[src/rtl/gpu_mem_responder_if.sv]
// rtl/gpu_mem_responder_if.sv - GPU request bus and SRAM pin bundle for gpu_mem_responder
interface gpu_mem_responder_if;
    logic [17:0] iMEM_ADDR;
    logic        iMEM_READ;
    logic        iMEM_WRITE;
    logic [15:0] iGPU_DATA;
    logic [15:0] oGPU_DATA;
    logic        oGPU_VALID;
    logic        oWRITE_ACK;
    logic        oMEM_BUSY;
    logic [17:0] SRAM_ADDR;
    logic [15:0] oSRAM_DQ;
    logic        oSRAM_DQ_OE;
    logic [15:0] iSRAM_DQ;
    logic        SRAM_CE_N;
    logic        SRAM_OE_N;
    logic        SRAM_WE_N;
    logic        SRAM_UB_N;
    logic        SRAM_LB_N;

    modport master (
        output iMEM_ADDR, iMEM_READ, iMEM_WRITE, iGPU_DATA, iSRAM_DQ,
        input  oGPU_DATA, oGPU_VALID, oWRITE_ACK, oMEM_BUSY,
        input  SRAM_ADDR, oSRAM_DQ, oSRAM_DQ_OE,
        input  SRAM_CE_N, SRAM_OE_N, SRAM_WE_N, SRAM_UB_N, SRAM_LB_N
    );

    modport slave (
        input  iMEM_ADDR, iMEM_READ, iMEM_WRITE, iGPU_DATA, iSRAM_DQ,
        output oGPU_DATA, oGPU_VALID, oWRITE_ACK, oMEM_BUSY,
        output SRAM_ADDR, oSRAM_DQ, oSRAM_DQ_OE,
        output SRAM_CE_N, SRAM_OE_N, SRAM_WE_N, SRAM_UB_N, SRAM_LB_N
    );
endinterface

[src/rtl/gpu_mem_responder.sv]
// rtl/gpu_mem_responder.sv - z-buffer read/write/RMW responder for a 256Kx16 async SRAM
// Every pin is a flop; pin values are decoded from the next state so they line up with the state.
module gpu_mem_responder #(
    parameter int WAIT_CYCLES = 1
) (
    input  logic               clock,
    input  logic               reset,
    gpu_mem_responder_if.slave bus
);
    typedef enum logic [2:0] {
        IDLE     = 3'd0,
        READ     = 3'd1,
        WR_SETUP = 3'd2,
        WR_PULSE = 3'd3,
        WR_HOLD  = 3'd4
    } state_t;

    localparam logic [3:0] WAIT_LD = 4'(WAIT_CYCLES);

    state_t      state_q, state_d;
    logic [3:0]  cnt_q, cnt_d;
    logic        rmw_q, rmw_d;
    logic [15:0] wdata_q, wdata_d;
    logic [17:0] addr_q, addr_d;
    logic [15:0] dq_q, dq_d;
    logic [15:0] rdata_q, rdata_d;
    logic        valid_q, valid_d;
    logic        ack_q, ack_d;
    logic        busy_q, busy_d;
    logic        dq_oe_q, dq_oe_d;
    logic        ce_n_q, ce_n_d;
    logic        oe_n_q, oe_n_d;
    logic        we_n_q, we_n_d;
    logic        accept;
    logic        read_done;

    assign accept    = (state_q == IDLE) && !busy_q && (bus.iMEM_READ || bus.iMEM_WRITE);
    assign read_done = (state_q == READ) && (cnt_q == 4'd1);

    // Async reset also releases WE_N at once, cutting short any write pulse in flight.
    always_ff @(posedge clock or posedge reset) begin
        if (reset) begin
            state_q <= IDLE;
            cnt_q   <= 4'd0;
            rmw_q   <= 1'b0;
            wdata_q <= 16'd0;
            addr_q  <= 18'd0;
            dq_q    <= 16'd0;
            rdata_q <= 16'd0;
            valid_q <= 1'b0;
            ack_q   <= 1'b0;
            busy_q  <= 1'b0;
            dq_oe_q <= 1'b0;
            ce_n_q  <= 1'b1;
            oe_n_q  <= 1'b1;
            we_n_q  <= 1'b1;
        end else begin
            state_q <= state_d;
            cnt_q   <= cnt_d;
            rmw_q   <= rmw_d;
            wdata_q <= wdata_d;
            addr_q  <= addr_d;
            dq_q    <= dq_d;
            rdata_q <= rdata_d;
            valid_q <= valid_d;
            ack_q   <= ack_d;
            busy_q  <= busy_d;
            dq_oe_q <= dq_oe_d;
            ce_n_q  <= ce_n_d;
            oe_n_q  <= oe_n_d;
            we_n_q  <= we_n_d;
        end
    end

    always_comb begin : next_state
        state_d = state_q;
        cnt_d   = cnt_q;
        rmw_d   = rmw_q;
        wdata_d = wdata_q;
        addr_d  = addr_q;
        case (state_q)
            IDLE: begin
                if (accept) begin
                    addr_d  = bus.iMEM_ADDR;
                    wdata_d = bus.iGPU_DATA;
                    rmw_d   = bus.iMEM_READ && bus.iMEM_WRITE;
                    if (bus.iMEM_READ) begin
                        state_d = READ;
                        cnt_d   = WAIT_LD;
                    end else begin
                        state_d = WR_SETUP;
                    end
                end
            end
            READ: begin
                if (cnt_q == 4'd1) begin
                    cnt_d   = 4'd0;
                    state_d = rmw_q ? WR_SETUP : IDLE;
                end else begin
                    cnt_d = cnt_q - 4'd1;
                end
            end
            WR_SETUP: begin
                state_d = WR_PULSE;
                cnt_d   = WAIT_LD;
            end
            WR_PULSE: begin
                if (cnt_q == 4'd1) begin
                    cnt_d   = 4'd0;
                    state_d = WR_HOLD;
                end else begin
                    cnt_d = cnt_q - 4'd1;
                end
            end
            WR_HOLD: state_d = IDLE;
            default: state_d = IDLE;
        endcase
    end

    always_comb begin : outputs
        busy_d  = (state_d != IDLE);
        ce_n_d  = (state_d == IDLE);
        oe_n_d  = (state_d != READ);
        we_n_d  = (state_d != WR_PULSE);
        dq_oe_d = (state_d == WR_SETUP) || (state_d == WR_PULSE) || (state_d == WR_HOLD);
        valid_d = read_done;
        ack_d   = (state_q == WR_HOLD);
        rdata_d = read_done ? bus.iSRAM_DQ : rdata_q;
        // Write data reaches the pins on entry to WR_SETUP and stays through WR_HOLD.
        dq_d    = ((state_d == WR_SETUP) && (state_q != WR_SETUP)) ? wdata_d : dq_q;
    end

    assign bus.oGPU_DATA   = rdata_q;
    assign bus.oGPU_VALID  = valid_q;
    assign bus.oWRITE_ACK  = ack_q;
    assign bus.oMEM_BUSY   = busy_q;
    assign bus.SRAM_ADDR   = addr_q;
    assign bus.oSRAM_DQ    = dq_q;
    assign bus.oSRAM_DQ_OE = dq_oe_q;
    assign bus.SRAM_CE_N   = ce_n_q;
    assign bus.SRAM_OE_N   = oe_n_q;
    assign bus.SRAM_WE_N   = we_n_q;
    assign bus.SRAM_UB_N   = ce_n_q;
    assign bus.SRAM_LB_N   = ce_n_q;
endmodule

[src/flat_wrapper.sv]
// flat-port wrapper written by rule: the top's interface ports become plain ports
module gpu_mem_responder_flat 
#(
    parameter int WAIT_CYCLES = 1
)
  (clock, reset, bus_iMEM_ADDR, bus_iMEM_READ, bus_iMEM_WRITE, bus_iGPU_DATA, bus_iSRAM_DQ, bus_oGPU_DATA, bus_oGPU_VALID, bus_oWRITE_ACK, bus_oMEM_BUSY, bus_SRAM_ADDR, bus_oSRAM_DQ, bus_oSRAM_DQ_OE, bus_SRAM_CE_N, bus_SRAM_OE_N, bus_SRAM_WE_N, bus_SRAM_UB_N, bus_SRAM_LB_N);
  gpu_mem_responder_if bus_i ();
  input  logic clock;
  input  logic reset;
  input wire logic [$bits(bus_i.iMEM_ADDR)-1:0] bus_iMEM_ADDR;
  input wire logic [$bits(bus_i.iMEM_READ)-1:0] bus_iMEM_READ;
  input wire logic [$bits(bus_i.iMEM_WRITE)-1:0] bus_iMEM_WRITE;
  input wire logic [$bits(bus_i.iGPU_DATA)-1:0] bus_iGPU_DATA;
  input wire logic [$bits(bus_i.iSRAM_DQ)-1:0] bus_iSRAM_DQ;
  output wire logic [$bits(bus_i.oGPU_DATA)-1:0] bus_oGPU_DATA;
  output wire logic [$bits(bus_i.oGPU_VALID)-1:0] bus_oGPU_VALID;
  output wire logic [$bits(bus_i.oWRITE_ACK)-1:0] bus_oWRITE_ACK;
  output wire logic [$bits(bus_i.oMEM_BUSY)-1:0] bus_oMEM_BUSY;
  output wire logic [$bits(bus_i.SRAM_ADDR)-1:0] bus_SRAM_ADDR;
  output wire logic [$bits(bus_i.oSRAM_DQ)-1:0] bus_oSRAM_DQ;
  output wire logic [$bits(bus_i.oSRAM_DQ_OE)-1:0] bus_oSRAM_DQ_OE;
  output wire logic [$bits(bus_i.SRAM_CE_N)-1:0] bus_SRAM_CE_N;
  output wire logic [$bits(bus_i.SRAM_OE_N)-1:0] bus_SRAM_OE_N;
  output wire logic [$bits(bus_i.SRAM_WE_N)-1:0] bus_SRAM_WE_N;
  output wire logic [$bits(bus_i.SRAM_UB_N)-1:0] bus_SRAM_UB_N;
  output wire logic [$bits(bus_i.SRAM_LB_N)-1:0] bus_SRAM_LB_N;
  assign bus_i.iMEM_ADDR = bus_iMEM_ADDR;
  assign bus_i.iMEM_READ = bus_iMEM_READ;
  assign bus_i.iMEM_WRITE = bus_iMEM_WRITE;
  assign bus_i.iGPU_DATA = bus_iGPU_DATA;
  assign bus_i.iSRAM_DQ = bus_iSRAM_DQ;
  assign bus_oGPU_DATA = bus_i.oGPU_DATA;
  assign bus_oGPU_VALID = bus_i.oGPU_VALID;
  assign bus_oWRITE_ACK = bus_i.oWRITE_ACK;
  assign bus_oMEM_BUSY = bus_i.oMEM_BUSY;
  assign bus_SRAM_ADDR = bus_i.SRAM_ADDR;
  assign bus_oSRAM_DQ = bus_i.oSRAM_DQ;
  assign bus_oSRAM_DQ_OE = bus_i.oSRAM_DQ_OE;
  assign bus_SRAM_CE_N = bus_i.SRAM_CE_N;
  assign bus_SRAM_OE_N = bus_i.SRAM_OE_N;
  assign bus_SRAM_WE_N = bus_i.SRAM_WE_N;
  assign bus_SRAM_UB_N = bus_i.SRAM_UB_N;
  assign bus_SRAM_LB_N = bus_i.SRAM_LB_N;
  gpu_mem_responder #(.WAIT_CYCLES(WAIT_CYCLES)) u_core (.clock(clock), .reset(reset), .bus(bus_i));
endmodule
[config.mk]
export PLATFORM = ihp-sg13g2
export DESIGN_NAME = gpu_mem_responder_flat
export DESIGN_NICKNAME = d
export VERILOG_FILES = /design/src/rtl/gpu_mem_responder_if.sv /design/src/rtl/gpu_mem_responder.sv /design/src/flat_wrapper.sv
export SDC_FILE = /design/constraint.sdc
export NUM_CORES = 1
export LEC_CHECK = 0
export BUFFER_PORTS_ARGS = -buffer_cell sg13g2_buf_4
export CAP_MARGIN = 20
export CORE_AREA = 24 24 137 140
export DETAILED_ROUTE_END_ITERATION = 16
export DIE_AREA = 0 0 161 164
export GPL_TIMING_DRIVEN = 0
export PLACE_DENSITY = 0.73
export SYNTH_ARGS = -nofsm -noshare
export SYNTH_HDL_FRONTEND = slang
export SYNTH_SLANG_ARGS = --single-unit
[constraint.sdc]
create_clock -name clock -period 1.6 [get_ports clock]
set_input_delay 0.08 -clock clock [delete_from_list [all_inputs] [get_ports clock]]
set_output_delay 0.08 -clock clock [all_outputs]
set_load 0.01 [all_outputs]
==> results, run 1 <==
- The run finished, with violations left.
- The final reports fail on fanout limit.
- The library cell used as clock root buffer is buf_4.
- The minimum clock period is 1.49 ns.
- The flow inserted 0 tap cells.
- Summed over all cells, the static leakage comes to 341 nW.
- The row count is 30.
- The via count of the first global-routing pass was 2542.
- The total placed instance area is 7550 sq um.
- Of all cell types, the one taking the most synthesized area is dfrbpq_1.
- Timing would allow up to 0.673 GHz.
- The worst-case IR drop observed on VDD is 11.2 mV.
- The first global-routing pass estimated 19400 um of wire.
- The final-report max-slew violation count was 0.
- The clock net in this run drives a total of 81 sinks.
- STA classifies the critical path endpoint as a register.
- The minimum setup slack among reg-to-reg paths is 0.11 ns.
- The congestion estimate from routability-driven global placement came to 0.561.
- For this design the top-level I/O count stands at 113.
- The number of filler instances in the final layout is 526.
- The critical path is of the reg2reg type.
- Synthesis produced a netlist with a net count of 259.
- The share of the clock period used by the worst path is 92.8%.
- Wires add up to 12800 um.
- At the pin with the least slew margin, the transition time is 0.245 ns.
- After synthesis the netlist holds a flip-flop and latch count of 81.
- The number of max-fanout violations in the final report came to 1.
- The per-cell via count in the routed design is 5.30.
- STA puts the critical path data arrival time at 1.70 ns.
- The post-layout instance area is 8900 sq um.
- For this run, the leading register cell type out of synthesis is dfrbpq_1.
- The area growth from synthesis to layout is 54.4%.
- The multi-input combinational cell area is 1580 sq um.
- The worst-skew pair later-pin latency is 0.33 ns.
- During placement, the flow inserted port buffers numbering 112.
- The mapped netlist covers 5760 sq um.
- The hold slack is 0.0518 ns.
- Entering global routing, the biggest net connects 17 pins.
- The number of iterations in the first detailed-routing pass is 4.
- The distinct cell type count of the synthesized netlist is 21.
- The y dimension of the die is 164 um.
- The area share of the largest cell type after synthesis is 68.9%.
- The post-route antenna net violation count is 0.
- The estimated wirelength of the detail-placed design is 9460 um.
- The number of antenna violations at the first check in global routing is 0.
- Setup repair after global routing left no endpoint under its margin.
- The H-tree was split into 4 levels.
- In this run the mean area of a mapped cell was 28.1 sq um.
- Synthesis produced a netlist whose cell count is 205.
- The count of endpoints failing hold in the final timing report came to 0.
- The detailed router placed 2241 vias in this run.
- The total clock buffers created by CTS is 17.
- The fraction of layout cells with a size suffix above 1 is 34.5%.
- The commonest cells after synthesis are dfrbpq_1 (81), mux2_1 (68), inv_1 (11).
- The sum of negative setup slack is 0 ns.
- The floorplan die area is 26400 sq um.
- Power spread over the standard cell area amounts to 945 nW/um^2.
- The required time of the critical path is 1.82 ns.
- The total power after layout is 8.40 mW.
- The sequential share of the synthesized area is 68.9%.
- The violation count after the first detailed-route iteration is 110.
- The sequential cells in the finished layout cover a total of 3970 sq um.
- After synthesis, the cell types taking the most area are dfrbpq_1 (69%), mux2_1 (21%), buf_8 (1.2%).
- The tightest min-delay check is of the in2reg type.
- The number of buffers on the longest clock path is 2.
- The maximum fanout encountered on the critical timing path is 8.
- TritonCTS built the clock tree.
- The number of max-cap violations is 0.
- The final layout contains 464 nets.
- The startpoint type of the worst setup path is a register.
- Once the floorplan was initialized, standard cells occupied 45.0% of the core.
- The antenna diode instance count is 0.
- The clock transition at the registers of the reported paths is 0.04 ns.
- The count of unresolved DRC violations after routing is 0.
- The total number of yosys warnings is 1.
- The worst pin sits at a relative slew slack of 90.2%.
- The region available for standard cell placement spans 12800 sq um.
- The total overflow left after global routing is 0.
- Global routing used 6.81% of the available tracks.
- Yosys instantiated no cell more often than dfrbpq_1.
- Clock skew on the completed layout was measured at 0.00375 ns.
- Measured along the x axis, the die boundary spans 161 um.
- The routed wire length per instance is 30.3 um.
- Setup violations remaining at the end of the flow were counted as 0.
[sequential cells by signal, indices dropped and copies added, names as in the netlist, 3 cells and up]
| name | cells |
|---|---|
| u_core.bus.SRAM_ADDR | 18 |
| u_core.cnt_q | 4 |
| u_core.state_q | 3 |
| u_core.bus.oGPU_DATA | 16 |
| u_core.bus.oSRAM_DQ | 16 |
| u_core.wdata_q | 16 |
[worst paths after layout]
kind,start,to,cells after the start
worst min register to register,u_core.rmw_q,u_core.rmw_q,2
max in group asynchronous,reset,u_core.cnt_q[3],5
worst min-delay path,bus_iMEM_READ,u_core.bus.SRAM_OE_N,3
min in group asynchronous,reset,u_core.bus.SRAM_ADDR[7],3
worst max register to register,u_core.state_q[1],u_core.bus.SRAM_ADDR[3],9
worst max-delay path,u_core.state_q[1],u_core.bus.SRAM_ADDR[3],9
[cells by family after synthesis]
group	Yosys count	synth area share, %
flip-flops	81	68.9
multiplexers	68	21.4
AND/OR/NAND/NOR	26	4.41
buffers and inverters	21	3.69
AO/OA/AOI/OAI	9	1.61
[stage by stage]
stage	util, %	setup WS [ns]	cells
6_report	69.5	0.115	423
5_1_grt	69.5	0.00633	423
4_1_cts	69.5	0.0114	423
3_5_place_dp	59.0	-0.356	339
3_3_place_gp	57.8	0.270	317
2_1_floorplan	-	0.520	205
[placed cells by master (no fill, tap or decap), drive strengths merged, types with 4 or more instances in the layout]
cell           n
dlygate4sd3   52
buf          161
o21ai          4
nor2           4
inv           26
nand2b         4
mux2          68
dfrbpq        81
[layout make-up]
type | instances | area share, %
flip-flops and latches | 81 | 44.6
repair buffers | 186 | 29.9
multi-input cells | 103 | 17.8
clock buffers | 17 | 4.41
plain buffers | 10 | 1.71
clock inverters | 15 | 0.918
inverters | 11 | 0.693
[worst max-delay path, stage by stage, from the launching register on]
cell	delay (ns)
dfrbpq_1	0.24
nor4_2	0.15
nor2b_1	0.13
buf_4	0.11
buf_4	0.13
buf_8	0.09
buf_4	0.12
buf_8	0.09
buf_4	0.12
mux2_1	0.17
[report_power, final]
part	internal, mW	switching (mW)	total (mW)
registers	4.12	0.333	4.45
logic	1.68	0.960	2.64
clock network	0.781	0.533	1.31
[routing by layer]
metal	vias to the layer above	GRT usage [%]	wire length (um)	share of wire, %
Metal1	1196	-	-	-
Metal2	1028	17.7	7070	55
Metal3	17	10.5	5630	44
Metal4	0	0	126	0.98
Metal5	-	0	0	0
[what timing repair did]
action,4_1_cts,5_1_grt
hold endpoints to repair,51,0
gates resized for setup,5,3
setup buffers,0,0
endpoints found under the setup margin,42,18
hold buffers,52,0
Power figures use the tool's default switching activity.
==> run 2: changes to the inputs <==
- HOLD_SLACK_MARGIN: default -> 0.15
==> results, run 2 (synthesis results as in run 1) <==
- The number of iterations in the first detailed-routing pass was 4 (unchanged).
- The number of antenna violations at the first check in global routing is 0 (unchanged).
- The post-route antenna net violation count is 0 (unchanged).
- The post-layout instance area is 8930 sq um (+0.37%).
- TritonCTS built the clock tree.
- The number of H-tree levels was 4 (unchanged).
- The count of unresolved DRC violations after routing came to 0 (unchanged).
- The worst setup path is captured at a register.
- The reg-to-reg critical path startpoint is u_core.state_q[1].
- The total vias in the final route is 2254 (+0.58%).
- The largest incremental delay on the critical path is 0.24 ns (about the same).
- The required time of the critical path is 1.81 ns (about the same).
- The via count of the first global-routing pass is 2563 (+0.83%).
- The number of stages on the worst hold path is 2 (-1).
- The number of filler instances in the final layout came to 524 (-0.38%).
- The number of buffers added for setup after CTS came to 0 (unchanged).
- The transition time at the pin with the least slew margin is 0.243 ns (-0.00168 ns).
- The per-cell via count in the routed design came to 5.30 (+0.11%).
- The count of nets after finishing is 466 (+0.43%).
- The signal arrival time at the worst endpoint is 1.70 ns (about the same).
- The achievable frequency is 0.674 GHz (about the same).
- The wire length of the first global-routing pass is 19600 um (+0.59%).
- The total placed instance area is 7550 sq um (unchanged).
- The worst-skew pair later-pin latency is 0.33 ns (about the same).
- The violation count after the first detailed-route iteration was 94 (-15%).
- The share of the clock period used by the worst path was 92.8% (about the same).
- The final core utilization is 69.8% (+0.26 points).
- The antenna diode instance count is 0 (unchanged).
- The kind of cell with the highest combined delay along the critical path is buffers and inverters.
- The flow ran to the end, but the final reports show violations.
- The overall track demand over capacity in global routing is 6.85% (+0.038 points).
- The slowest stage of the critical path belongs to the cell dfrbpq_1.
- The total core area was 12800 sq um (unchanged).
- The power density relative to cell area is 941 nW/um^2 (-0.35%).
- The worst setup path is launched from a register.
- The destination of the worst hold path is u_core.rmw_q.
- The total wire length after detailed routing is 12900 um (+0.20%).
- The tapcell count was 0 (unchanged).
- The row count was 30 (unchanged).
- The overflow left after global routing was 0 (unchanged).
- The total clock buffers created by CTS is 17 (unchanged).
- The final reports fail on fanout limit.
- The number of buffers added on ports is 112 (unchanged).
- In the layout the commonest cells are buf_4 (120), dfrbpq_1 (81), mux2_1 (68).
- The register area was 3970 sq um (unchanged).
- The multi-input combinational cell area is 1580 sq um (unchanged).
- The cell depth of the worst flop-to-flop path is 9 (unchanged).
- The width of the die was 161 um (unchanged).
- The final-report max-slew violation count came to 0 (unchanged).
- The minimum setup slack among reg-to-reg paths was 0.12 ns (about the same).
- The count of endpoints failing hold in the final timing report is 0 (unchanged).
- The smallest setup slack after layout is 0.116 ns (+0.00110 ns).
- The estimated wirelength of the detail-placed design is 9460 um (unchanged).
- The number of max-cap violations is 0 (unchanged).
- The boundary pin count is 113 (unchanged).
- The clock transition at the registers of the reported paths came to 0.04 ns (about the same).
- Traced cell by cell, the critical path runs through nor4_2 -> nor2b_1 -> buf_4 -> buf_4 -> buf_8 -> buf_4 -> buf_8 -> buf_4 -> mux2_1.
- The TritonCTS sink count is 81 (unchanged).
- The maximum resistive drop on vdd is 10.7 mV (-4.3%).
- The minimum clock period is 1.48 ns (-0.00109 ns).
- The routed wire length per instance is 30.2 um (-0.27%).
- The final clock skew is 0.00422 ns (+0.000468 ns).
- The initial standard-cell utilization of the core came to 45.0% (unchanged).
- The final count of negative-setup-slack endpoints is 0 (unchanged).
- The type of the most critical hold path is reg2reg.
- The critical path is of the reg2reg type.
- The hold slack is 0.318 ns (+0.266 ns).
- The library cell used most frequently in the layout, excluding fill and tap cells, is buf_4.
- The leakage component of the power is 339 nW (-0.46%).
- The count of buffering cells on the critical path with inverters included was 6 (unchanged).
- In this run the critical register-to-register path is captured at u_core.bus.SRAM_ADDR[3].
- The area growth from synthesis to layout is 55.0%.
- The maximum fanout encountered on the critical timing path is 8 (unchanged).
- The total instance count after detailed placement is 339 (unchanged).
- The worst-case headroom to the max-slew limit was 90.3% (about the same).
- The fraction of layout cells with a size suffix above 1 was 34.4% (-0.16 points).
- The library cell used as clock root buffer is buf_4.
- The number of max-fanout violations in the final report was 1 (unchanged).
- Setup repair after global routing left no endpoint under its margin.
- The count of non-filler cells in the finished layout is 425 (+0.47%).
- The floorplan die area is 26400 sq um (unchanged).
- The maximum number of pins on one net before global-route repair is 17 (unchanged).
- Among the stages of the critical path, the cell type that occurs most often is buf_4.
- The flip-flop count of the largest register after layout is 18 (unchanged).
- The y dimension of the die is 164 um (unchanged).
- The setup slack after placement is -0.356 ns (unchanged).
- The final weighted congestion of routability-driven global placement is 0.561 (unchanged).
- The startpoint of the most critical hold path is u_core.rmw_q.
- The number of buffers on the longest clock path is 2 (unchanged).
==> run 2: tightest hold or removal path: stages (launching register included) <==
cell and delay, ns:
dfrbpq_1 0.18, inv_1 0.03, o21ai_1 0.06
==> run 2: how the worst max path moves through the flow <==
stage,slack (ns),from,depth (start not counted),end
global route,0.006,u_core.state_q[1],9,u_core.bus.SRAM_ADDR[2]
floorplan,0.52,u_core.state_q[0],6,u_core.bus.oSRAM_DQ[10]
global placement,0.27,reset,2,u_core.bus.oGPU_DATA[4]
CTS,0.01,u_core.cnt_q[0],7,u_core.bus.oGPU_DATA[10]
finish,0.12,u_core.state_q[1],9,u_core.bus.SRAM_ADDR[3]
detailed placement,-0.36,u_core.state_q[1],9,u_core.bus.SRAM_ADDR[1]
==> run 2: layer usage <==
metal   vias to the layer above  global-route usage, %  routed length (um)
Metal3                       14                   10.5                5630
Metal2                     1040                   17.8                7180
Metal1                     1200                      -                   -
Metal5                        -                      0                   0
Metal4                        0                      0                  51
==> run 2: where the power goes <==
part | total [mW] | internal [mW] | switching, mW
combinational | 2.64 | 1.68 | 0.960
sequential | 4.45 | 4.12 | 0.331
clock | 1.32 | 0.781 | 0.534
==> run 2: final cells by class <==
type	count	area share (%)
timing repair buffer	188	30.2
clock inverter	15	0.914
clock buffer	17	4.39
buffer	10	1.71
multi-input combinational	103	17.7
inverter	11	0.691
sequential	81	44.4
==> run 2: metrics by stage <==
stage	power (mW)	setup TNS [ns]
floorplan	5.71	0
global placement	6.91	0
detailed placement	7.02	-4.24
CTS	8.46	0
global route	8.82	0
finish	8.40	0
==> run 2: timing repair <==
item                                    CTS  global route
endpoints found under the setup margin   42            18
gates cloned                              0             0
hold buffers                             54             0
hold endpoints to repair                 73             0
resized for setup                         5             3
==> run 3: changes to the inputs <==
- BUFFER_PORTS_ARGS: -buffer_cell sg13g2_buf_4 -> -buffer_cell sg13g2_buf_2
- SLEW_MARGIN: default -> 20
==> results, run 3 (synthesis results as in run 1) <==
- The flow ran to the end, but the final reports show violations.
- The final reports fail on fanout limit.
- The number of max-cap violations is 0 (unchanged).
- The wire length of the first global-routing pass is 19500 um (about the same).
- The total instance count after detailed placement is 338 (-0.29%).
- The type of the most critical hold path is in2reg.
- The worst-case headroom to the max-slew limit is 90.1% (-0.22 points).
- The worst setup path is captured at a register.
- The floorplan die area came to 26400 sq um (unchanged).
- The total clock buffers created by CTS is 17 (unchanged).
- The overall track demand over capacity in global routing is 6.93% (+0.079 points).
- The final clock skew was 0.00671 ns (+0.00248 ns).
- The detailed-routed wire length on Metal3 came to 5670 um (+0.75%).
- The Metal2 layer wirelength in the final routing was 7430 um (+3.5%).
- The number of H-tree levels is 4 (unchanged).
- The maximum fanout encountered on the critical timing path is 8 (unchanged).
- The signal arrival time at the worst endpoint is 1.73 ns (+0.03 ns).
- The number of antenna violations at the first check in global routing was 0 (unchanged).
- The fraction of layout cells with a size suffix above 1 came to 34.4% (+0.081 points).
- The post-route antenna net violation count was 0 (unchanged).
- In this run the critical register-to-register path is launched from u_core.state_q[1].
- The count of nets after finishing is 465 (-0.21%).
- The number of max-fanout violations in the final report came to 1 (unchanged).
- The flip-flop count of the largest register after layout was 18 (unchanged).
- The hold slack is 0.292 ns (-0.0255 ns).
- The minimum setup slack among reg-to-reg paths is 0.08 ns (-0.04 ns).
- The number of buffers added on ports is 112 (unchanged).
- The via count of the first global-routing pass is 2563 (unchanged).
- The total power after layout is 8.09 mW (-3.7%).
- The width of the die is 161 um (unchanged).
- The achievable frequency is 0.657 GHz (-2.5%).
- The number of buffers on the longest clock path is 2 (unchanged).
- The number of stages on the worst hold path was 3 (+1).
- The maximum number of pins on one net before global-route repair is 17 (unchanged).
- The y dimension of the die was 164 um (unchanged).
- The tapcell count is 0 (unchanged).
- The number of iterations in the first detailed-routing pass is 4 (unchanged).
- The library cells used most frequently in the layout, excluding fill and tap cells, are buf_2 (114), dfrbpq_1 (81), mux2_1 (68).
- The count of non-filler cells in the finished layout is 424 (-0.24%).
- The number of filler instances in the final layout was 565 (+7.8%).
- Clock tree synthesis selected as its root buffer the cell buf_4.
- The count of unresolved DRC violations after routing is 0 (unchanged).
- The boundary pin count is 113 (unchanged).
- The length of routed Metal4 wiring came to 64 um (+25%).
- The launch point of the critical path is u_core.state_q[1].
- The estimated wirelength of the detail-placed design is 9380 um (-0.86%).
- The cell depth of the worst flop-to-flop path is 9 (unchanged).
- Leaving out fill and tap cells, the most frequent cell in the layout is buf_2.
- The per-cell via count in the routed design was 5.47 (+3.1%).
- The count of endpoints failing hold in the final timing report is 0 (unchanged).
- The TritonCTS sink count is 81 (unchanged).
- The start-to-end type of the worst setup path is reg2reg.
- The total vias in the final route is 2319 (+2.9%).
- The startpoint type of the worst setup path is a register.
- The final-report max-slew violation count is 0 (unchanged).
- The minimum clock period was 1.52 ns (+0.0388 ns).
- The final core utilization is 65.0% (-4.8 points).
- Relative to the synthesized area, the layout overhead comes to 44.3%.
- The transition time at the pin with the least slew margin is 0.248 ns (+0.00542 ns).
- The clock transition at the registers of the reported paths was 0.03 ns (about the same).
- The final count of negative-setup-slack endpoints is 0 (unchanged).
- The share of the clock period used by the worst path is 95.2% (+2.4 points).
- The smallest setup slack after layout was 0.0770 ns (-0.0388 ns).
- The antenna diode instance count was 0 (unchanged).
- The total core area was 12800 sq um (unchanged).
- The worst-skew pair later-pin latency was 0.34 ns (about the same).
- The number of buffers added for setup after CTS was 0 (unchanged).
- The final weighted congestion of routability-driven global placement is 0.560 (-0.20%).
- The worst flop-to-flop path endpoint is u_core.bus.SRAM_ADDR[2].
- The power density relative to cell area is 974 nW/um^2 (+3.5%).
- The startpoint of the most critical hold path is bus_iSRAM_DQ[15].
- The leakage component of the power was 361 nW (+6.6%).
- The initial standard-cell utilization of the core was 45.0% (unchanged).
- The destination of the worst hold path is u_core.bus.oGPU_DATA[15].
- The setup slack after placement is -0.390 ns (-0.0340 ns).
- The total wire length after detailed routing is 13200 um (+2.5%).
- The maximum resistive drop on vdd is 11.7 mV (+9.4%).
- The required time of the critical path came to 1.81 ns (about the same).
- The violation count after the first detailed-route iteration was 119 (+27%).
- The overflow left after global routing came to 0 (unchanged).
- The row count came to 30 (unchanged).
- The routed wire length per instance came to 31.1 um (+2.7%).
- Setup repair after global routing left no endpoint under its margin.
- The CTS tree is done.
==> run 3: layout make-up <==
cell class | instances | area, sq um | share of cell area, %
sequential | 81 | 3970 | 47.7
clock buffer | 17 | 392 | 4.71
inverter | 11 | 61.7 | 0.742
clock inverter | 15 | 81.6 | 0.982
buffer | 10 | 152 | 1.83
multi-input combinational | 103 | 1580 | 19.1
timing repair buffer | 187 | 2070 | 24.9
==> run 3: critical path, stage by stage, from the launching register on <==
cell and delay, ns:
dfrbpq_1 0.23, nor4_2 0.16, nor2b_2 0.14, buf_4 0.10, buf_4 0.13, buf_8 0.09
buf_4 0.13, buf_8 0.09, buf_4 0.13, mux2_1 0.20
==> run 3: worst max path at each step <==
stage / end / slack (ns) / cells past startpoint
detailed placement: u_core.bus.SRAM_ADDR[2] / -0.39 / 9
finish: u_core.bus.SRAM_ADDR[2] / 0.08 / 9
CTS: u_core.bus.SRAM_ADDR[2] / 0.03 / 9
global placement: u_core.cnt_q[1] / 0.28 / 2
global route: u_core.bus.SRAM_ADDR[2] / 0.01 / 9
floorplan: u_core.bus.oSRAM_DQ[10] / 0.52 / 6
==> run 3: power by group <==
part | internal (mW) | total, mW | switching [mW]
Combinational | 1.36 | 2.34 | 0.976
Sequential | 4.11 | 4.43 | 0.313
Clock | 0.782 | 1.33 | 0.549
==> run 3: stage by stage <==
| step | TNS (ns) | area (sq um) |
|---|---|---|
| floorplan | 0 | 5760 |
| CTS | 0 | 8300 |
| finish | 0 | 8310 |
| global route | 0 | 8310 |
| detailed placement | -3.91 | 6930 |
| global placement | 0 | 6780 |
==> run 3: layer usage <==
metal | vias up | track usage, % | part of all wire (%)
Metal3 | 19 | 10.5 | 43
Metal5 | - | 0 | 0.046
Metal4 | 2 | 0 | 0.49
Metal1 | 1202 | - | -
Metal2 | 1096 | 18.2 | 56
==> run 3: timing repair <==
item                                   in CTS  in global routing
setup endpoints to repair                  34                 14
gates resized for setup                     5                  3
endpoints found under the hold margin      76                  0
hold buffers                               54                  0
pin swaps                                   0                  0
